--- src/rtl/prbs_pkg.sv ---
// Shared definitions for the PRBS checker/generator family: FSM states, LFSR geometry and seed.
package prbs_pkg;

  localparam int LFSR_W = 16;
  localparam logic [LFSR_W-1:0] LFSR_SEED = 16'h0011;
  localparam int PREAMBLE_BYTES = 4;

  typedef enum logic [1:0] {
    HUNT     = 2'd0,
    PREAMBLE = 2'd1,
    CHECK    = 2'd2
  } state_e;

  function automatic logic [3:0] popcount8(input logic [7:0] v);
    logic [3:0] cnt;
    cnt = '0;
    for (int i = 0; i < 8; i++) begin
      cnt = cnt + {3'b000, v[i]};
    end
    return cnt;
  endfunction

endpackage

--- src/rtl/prbs_lfsr.sv ---
// 16-bit Fibonacci LFSR (x^16 + x^15 + 1 style feedback from bits 15 and 14), shared by checker and generator.
module prbs_lfsr
  import prbs_pkg::*;
(
  input  logic              CLK,
  input  logic              RSTn,
  input  logic              load,
  input  logic              advance,
  output logic [LFSR_W-1:0] state
);

  logic [LFSR_W-1:0] state_reg;

  // load wins over advance so a reseed never consumes a step
  always_ff @(posedge CLK or negedge RSTn) begin
    if (!RSTn) begin
      state_reg <= LFSR_SEED;
    end else if (load) begin
      state_reg <= LFSR_SEED;
    end else if (advance) begin
      state_reg <= {state_reg[LFSR_W-2:0], state_reg[LFSR_W-1] ^ state_reg[LFSR_W-2]};
    end
  end

  assign state = state_reg;

endmodule

--- config.mk ---
export PLATFORM = asap7
export DESIGN_NAME = prbs_lfsr
export DESIGN_NICKNAME = d
export VERILOG_FILES = /design/src/rtl/prbs_pkg.sv /design/src/rtl/prbs_lfsr.sv
export SDC_FILE = /design/constraint.sdc
export NUM_CORES = 1
export LEC_CHECK = 0
export ABC_AREA = 0
export BUFFER_PORTS_ARGS = -buffer_cell BUFx3_ASAP7_75t_R
export CAP_MARGIN = 20
export CORE_UTILIZATION = 47
export CORNER = TC
export CTS_CLUSTER_DIAMETER = 25
export CTS_CLUSTER_SIZE = 20
export DETAILED_ROUTE_END_ITERATION = 6
export GPL_ROUTABILITY_DRIVEN = 0
export HOLD_SLACK_MARGIN = 3.0
export PLACE_DENSITY_LB_ADDON = 0.3
export SETUP_SLACK_MARGIN = 50.0
export SLEW_MARGIN = 20
export SYNTH_ARGS = -nofsm -noshare
export SYNTH_HDL_FRONTEND = slang
export SYNTH_SLANG_ARGS = --single-unit
export TNS_END_PERCENT = 1
--- constraint.sdc ---
# times in ps, capacitances in fF
create_clock -name CLK -period 145 [get_ports CLK]
set_input_delay 21.75 -clock CLK [delete_from_list [all_inputs] [get_ports CLK]]
set_output_delay 21.75 -clock CLK [all_outputs]
set_load 3 [all_outputs]
==> results of run 1 <==
## kinds of logic (layout without fill, tap and decap cells)
kind of cell,count (synthesis),count (layout)
compound gates,15,15
xor+xnor,1,1
buf+inv,22,48
flops,16,16
other cells,1,16
simple gates,19,19
## worst paths after layout
| path | to | slack, ps | cells after the start | from |
|---|---|---|---|---|
| max in group asynchronous | state[4] | 89 | 3 | RSTn |
| min in group CLK | state[4] | 12 | 3 | load |
| hold reg to reg | state[4] | 77 | 2 | state[4] |
| hold / removal | state[13] | 12 | 3 | RSTn |
| setup reg to reg | state[0] | -23 | 4 | state[14] |
| setup / recovery | state[14] | -35 | 3 | state[14] |
## stage by stage
stage                       util  hold WS [ps]
after floorplan                -        -4.918
after global placement    0.6477         25.58
after detailed placement  0.6477         24.99
after CTS                 0.6755         10.01
after global routing      0.6755         10.50
final                     0.6755         11.51
## cell usage after synthesis
cell	instances	area [sq um]
NAND2x1	15	1.312
TIEHIx1	1	0.04374
BUFx4f	1	0.1166
AO21x1	1	0.08748
INVx1	17	0.7436
BUFx6f	1	0.1458
BUFx2	1	0.07290
OR3x1	2	0.1750
OA211x2	14	1.633
BUFx12f	1	0.2624
XOR2x2	1	0.1604
INVx2	1	0.05832
AND2x2	2	0.1750
DFFASRHQNx1	16	6.065
## metal layers
metal	vias up	wire, um
M7	-	0
M6	0	0
M5	0	7
M4	14	17
M3	46	98
M2	424	72
M1	296	-
## layout make-up
cell class              count  area, sq um  area share
well taps                  34       0.9914     0.06654
repair buffers             27        2.566      0.1722
inverters                  18       0.8165     0.05479
flip-flops and latches     16        6.065      0.4070
clock buffers               3       0.2187     0.01468
tie cells                  16       0.6998     0.04697
multi-input cells          35        3.543      0.2378
## repair_timing
action | CTS | global route
setup buffers | 2 | 0
gates resized for setup | 2 | 0
hold buffers | 2 | 0
setup endpoints to repair | 32 | 32
pin swaps | 3 | 2
gates cloned | 0 | 0
endpoints found under the hold margin | 16 | 0
## power by group through the flow
stage / combinational [mW] / sequential (mW) / clock, mW
detailed placement: 0.0640 / 0.110 / 0
floorplan: 0.0429 / 0.110 / 0
global route: 0.0703 / 0.108 / 0.0633
finish: 0.0671 / 0.108 / 0.0584
global placement: 0.0635 / 0.110 / 0
CTS: 0.0674 / 0.108 / 0.0590
## tightest hold or removal path, cell delays in order
cell and delay (ps):
BUFx2 13, BUFx3 14, BUFx2 39
==> metrics.cfg, run 1 <==
[outcome]
outcome=finished with violations
violations=setup timing

[grt]
grt_max_degree=17
grt_pass1_wl_um=324
grt_pass1_vias=764
use_m2=0.1156
busiest_layer=M2
overflow=0
grt_util_m3=0.09954
use_m4=0.01887
grt_use_total=0.05190

[die]
die_h_um=6.849
dieArea_sq_um=46.91
die_w_um=6.849
initial_core_util=0.5010
coreArea_sq_um=22.06
ios=20
num_rows=17

[finish]
fin_area_sq_um=14.90
fillers=125
largest_reg_flops=16
drive_gt1_frac=0.4261
mostFrequentLayoutCells=BUFx3 (21), INVx1 (16), DFFASRHQNx1 (16), TIEHIx1 (16), NAND2x1 (15)
area_growth_pct=34.82
n_antenna_cell=0
final_cells=149
final_common_cell=BUFx3
design.final.nets=121

[synth]
synth-simple-area-share=0.1504
ys_seq_elements=16
yosysWarnings=1
synthCells=74
synth_cell_types=14
ys_seq_area_frac=0.5488
synthAdderAreaFrac=0
syn_area_sq_um=11.05
synth.avg_cell_area_sq_um=0.1494
synth_comb_area_leader=compound AO/OA/AOI/OAI gates
synth-xor-area-share=0.01451
synth-compound-area-share=0.1557

[power_and_ir_drop]
power_uw=233.1
swShare=0.3350
intPower_uw=155.0
power.switching_uw=78.09
comb_power_share=0.288
pwr-share-seq=0.462
power.share.clock=0.251
p_leak_nw=10.21
ir_worst_vdd_uv=6575
p_per_area_nw_per_um2=15640

[route]
first_iter_violations=18
firstDrtPassIters=3
postRouteWirelength_um=195
drtAntennaViolNets=0
remaining_drc_errors=0
avgViaCountPerCell=5.235
wl_per_cell_um=1.309
vias=780

[place]
hpwl_um=146.1
numPortBuffers=19
placed_cell_area_sq_um=14.29
placed_cells=142
dpl_worst_slack_ps=-4.054

[run]
drv_cap=0

[worst_setup_path]
cp_top_family=flip-flops
cp_cell_sequence=BUFx3, INVx2, BUFx6f
crit_path_max_fanout=2
max_stage_delay_ps=65
path_class=flip-flop to output pin
crit_slowest_cell=DFFASRHQNx1
endpoint_kind=output pin
startpoint_type=flip-flop
worst_ep_arrival_time_ps=158
worst-path-buf-inv=3
required_ps=123

[clocking]
cts.reportedPaths.clkPinSlew_ps=25
clock-sinks=16
clockRootBuffer=BUFx2
cts_tree=built
cts_buffers=3
cts_buffer_depth=2
h-tree-depth=1
insertion_delay_ps=42

[timing]
slew_headroom=0.7699
clock_skew_ps=3.522
finalHoldViolCount=0
fin_crit_ps=180.1
setup_tns_ps=-481.2
slew_viol_final=0
tightestPinTransition_ps=73.64
setup_viol=18
rsz0062_at_grt=true
setup_ws_ps=-35.06
period_share=1.242
fmax_mhz=5554

[min_path]
holdCritPathClass=input pin to asynchronous set/reset pin

Power figures use the tool's default switching activity.
==> run 2, diff against run 1 <==
- CAP_MARGIN: 20 -> 0
- PLACE_DENSITY_LB_ADDON: 0.3 -> 0.12
==> metrics.cfg, run 2 (synthesis gave the netlist of run 1 again) <==
[worst_setup_path]
r2r_end=state[0]
worst_ep_arrival_time_ps=162
required_ps=123
r2r-start=state[14]
crit_slowest_cell=DFFASRHQNx1
rrSetupSlack_ps=-28
startpoint_type=flip-flop
cp_cell_sequence=BUFx3, INVx2, BUFx6f
max_stage_delay_ps=66
crit_path_max_fanout=2
r2r_cells=4
path_class=flip-flop to output pin
endpoint_kind=output pin

[route]
firstDrtPassIters=2
wl_m2_um=78
remaining_drc_errors=0
drtAntennaViolNets=0
first_iter_violations=12
wl_m4_um=9
wl_m3_um=100
wl_per_cell_um=1.336
postRouteWirelength_um=199
avgViaCountPerCell=5.315
vias=792

[finish]
final_common_cell=BUFx3
n_antenna_cell=0
drive_gt1_frac=0.4261
area_growth_pct=35.09
mostFrequentLayoutCells=BUFx3 (21), INVx1 (16), DFFASRHQNx1 (16), TIEHIx1 (16), NAND2x1 (15)
fillers=137
design.final.nets=120
largest_reg_flops=16

[timing]
slew_headroom=0.7705
setup_viol=18
tightestPinTransition_ps=73.44
finalHoldViolCount=0
clock_skew_ps=3.311
fmax_mhz=5453
setup_ws_ps=-38.38
rsz0062_at_grt=true
slew_viol_final=0
fin_crit_ps=183.4
period_share=1.265

[clocking]
cts.reportedPaths.clkPinSlew_ps=28
clockRootBuffer=BUFx2
insertion_delay_ps=44
cts_tree=built
h-tree-depth=1
cts_buffer_depth=2
clock-sinks=16
cts_buffers=3

[power_and_ir_drop]
power_uw=259.2
ir_worst_vdd_uv=5593
p_per_area_nw_per_um2=17360
p_leak_nw=10.25

[outcome]
violations=setup timing
outcome=finished with violations

[die]
initial_core_util=0.5010
ios=20
die_w_um=6.849
coreArea_sq_um=22.06
num_rows=17
dieArea_sq_um=46.91
die_h_um=6.849

[run]
drv_cap=0

[grt]
grt_pass1_wl_um=336
grt_use_total=0.05552
grt_pass1_vias=800
grt_max_degree=18
overflow=0

[min_path]
hold_path_end=state[4]
min_path_cells=3
holdCritPathClass=input pin to flip-flop
min_from=load

[place]
dpl_worst_slack_ps=-4.339
hpwl_um=141.9
numPortBuffers=19

-- run 2: cell count changes in the layout (fill, tap and decap cells not counted) --
cell / previous run / this run
BUFx6f: 4 / 3
BUFx8: 0 / 1
-- run 2: metal layers --
| metal | vias up | part of all wire | GRT usage |
|---|---|---|---|
| M4 | 15 | 0.045 | 0.02144 |
| M5 | 0 | 0.055 | 0.03240 |
| M3 | 37 | 0.50 | 0.1113 |
| M7 | - | 0 | 0 |
| M6 | 0 | 0 | 0 |
| M1 | 295 | - | - |
| M2 | 445 | 0.39 | 0.1077 |
-- run 2: power by group --
part           switching (mW)  internal [mW]
clock                  0.0412         0.0443
combinational          0.0347         0.0314
sequential            0.00660          0.101
-- run 2: per-stage QoR --
| stage | hold slack, ps | util | instance area (sq um) | TNS [ps] | instances |
|---|---|---|---|---|---|
| floorplan | -4.918 | - | 11.71 | -8.345 | 89 |
| global placement | 25.31 | 0.6411 | 14.14 | -2.385 | 141 |
| detailed placement | 25.65 | 0.6411 | 14.14 | -4.339 | 141 |
| CTS | 6.649 | 0.6768 | 14.93 | -528.7 | 149 |
| global route | 8.519 | 0.6768 | 14.93 | -636.5 | 149 |
| finish | 9.441 | 0.6768 | 14.93 | -525.1 | 149 |
-- run 2: worst max-delay path: cells and delay by family (launching register included) --
kind | cells | cell delay (ps)
buffers and inverters | 3 | 51
flip-flops | 1 | 66
-- run 2: worst max path at each step --
stage	slack (ps)	to	cells after the start	startpoint
2_1_floorplan	-8	state[0]	3	state[14]
3_3_place_gp	-2	state[0]	3	state[15]
3_5_place_dp	-4	state[0]	3	state[15]
4_1_cts	-36	state[14]	3	state[14]
5_1_grt	-46	state[14]	3	state[14]
6_report	-38	state[14]	3	state[14]
-- run 2: what timing repair did --
| action | in CTS | in global routing |
|---|---|---|
| gates resized for setup | 2 | 0 |
| hold buffers | 2 | 0 |
| endpoints found under the setup margin | 32 | 32 |
| pin swaps | 2 | 3 |
| setup buffers | 2 | 0 |
| endpoints found under the hold margin | 16 | 0 |
-- run 2: area by class of cell --
class | instances | area, sq um | area share
Inverter | 18 | 0.8165 | 0.05469
Sequential cell | 16 | 6.065 | 0.4063
Clock buffer | 4 | 0.3937 | 0.02637
Tie cell | 16 | 0.6998 | 0.04688
Timing Repair Buffer | 26 | 2.420 | 0.1621
Multi-Input combinational cell | 35 | 3.543 | 0.2373
Tap cell | 34 | 0.9914 | 0.06641
==> run 3, diff against run 2 <==
- CORE_MARGIN: not set -> 2.5
- RECOVER_POWER: not set -> 50
==> metrics.cfg, run 3 (synthesis gave the netlist of run 1 again) <==
[place]
dpl_worst_slack_ps=-3.789
placed_cell_area_sq_um=14.23
numPortBuffers=19
hpwl_um=168.6

[clocking]
cts_buffer_depth=2
cts.reportedPaths.clkPinSlew_ps=27
cts_buffers=3
clock-sinks=16
clockRootBuffer=BUFx2
cts_tree=built
insertion_delay_ps=43
h-tree-depth=1

[grt]
grt_max_degree=17
grt_pass1_wl_um=373
grt_pass1_vias=781
overflow=0
grt_use_total=0.03001

[finish]
design.final.nets=121
fillers=126
fin_util=0.6722
mostFrequentLayoutCells=BUFx3 (21), INVx1 (16), DFFASRHQNx1 (16), TIEHIx1 (16), NAND2x1 (15)
fin_area_sq_um=14.83
largest_reg_flops=16
final_common_cell=BUFx3
area_growth_pct=34.16
n_antenna_cell=0
drive_gt1_frac=0.4261

[power_and_ir_drop]
power.switching_uw=80.76
power_uw=235.2
p_per_area_nw_per_um2=15860
swShare=0.3434
ir_worst_vdd_uv=5674
p_leak_nw=10.07
pwr-share-seq=0.457
comb_power_share=0.282
power.share.clock=0.261
intPower_uw=154.4

[worst_setup_path]
startpoint_type=flip-flop
path_class=flip-flop to output pin
required_ps=123
max_stage_delay_ps=64
endpoint_kind=output pin
cp_cell_sequence=BUFx3, INVx2, BUFx6f
worst_ep_arrival_time_ps=158
crit_slowest_cell=DFFASRHQNx1
crit_path_max_fanout=2
cp_top_family=flip-flops
worst-path-buf-inv=3

[die]
initial_core_util=0.5010
num_rows=17
coreArea_sq_um=22.06
die_h_um=9.849
ios=20
dieArea_sq_um=97.00
die_w_um=9.849

[route]
top_layer=M5
wl_m4_um=21
wl_per_cell_um=1.456
wl_m2_um=76
drtAntennaViolNets=0
avgViaCountPerCell=5.067
vias=755
remaining_drc_errors=0
wl_m3_um=104
firstDrtPassIters=2
first_iter_violations=25
postRouteWirelength_um=217

[timing]
period_share=1.243
tightestPinTransition_ps=73.62
timing.hold.ws_ps=8.213
finalHoldViolCount=0
setup_ws_ps=-35.17
fmax_mhz=5550
slew_headroom=0.7699
clock_skew_ps=2.751
setup_viol=18
slew_viol_final=0
fin_crit_ps=180.2
rsz0062_at_grt=true

[outcome]
outcome=finished with violations
violations=setup timing

[min_path]
holdCritPathClass=input pin to flip-flop

[run]
drv_cap=0

==> run 3: final cells by class <==
cell class	count	area [sq um]	area share
inverter	18	0.8165	0.05506
tie	16	0.6998	0.04720
timing repair buffer	27	2.493	0.1681
clock buffer	3	0.2187	0.01475
multi-input combinational	35	3.543	0.2389
tap	34	0.9914	0.06686
sequential	16	6.065	0.4090
==> run 3: metal layers <==
metal  vias up  GRT usage
M4          18    0.01933
M3          30    0.05653
M5           0    0.01538
M2         411    0.05629
M7           -          0
M6           0          0
M1         296          -
==> run 3: worst register-to-register path: stages, from the launching register on <==
cell and delay (ps):
DFFASRHQNx1 64, BUFx3 23, XOR2x2 31, OR3x1 14, AND2x2 19
==> run 3: what timing repair did <==
action / 4_1_cts / 5_1_grt
hold buffers: 2 / 0
gates resized for setup: 2 / 0
setup buffers: 2 / 0
pin swaps: 1 / 6
cloned: 0 / 0
endpoints found under the setup margin: 32 / 32
hold endpoints to repair: 16 / 0
==> run 3: path summary, 6_finish.rpt <==
kind | startpoint | end | slack [ps] | depth (start not counted)
worst max-delay path | state[14] | state[14] | -35 | 3
worst min-delay path | load | state[4] | 8 | 3
worst max register to register | state[14] | state[0] | -21 | 4
worst min register to register | state[4] | state[4] | 77 | 2
max in group asynchronous | RSTn | state[0] | 91 | 3
min in group asynchronous | RSTn | state[5] | 11 | 3
==> run 3: power groups by stage <==
stage          combinational, mW  sequential [mW]  clock (mW)
2_1_floorplan             0.0429            0.110           0
3_3_place_gp              0.0639            0.110           0
3_5_place_dp              0.0645            0.110           0
4_1_cts                   0.0678            0.108      0.0616
5_1_grt                   0.0708            0.108      0.0660
6_report                  0.0663            0.108      0.0613
==> run 3: stage by stage <==
| stage | instances | setup TNS [ps] |
|---|---|---|
| global route | 149 | -613.0 |
| floorplan | 89 | -8.345 |
| CTS | 149 | -511.1 |
| finish | 149 | -497.4 |
| detailed placement | 142 | -3.789 |
| global placement | 142 | -2.352 |
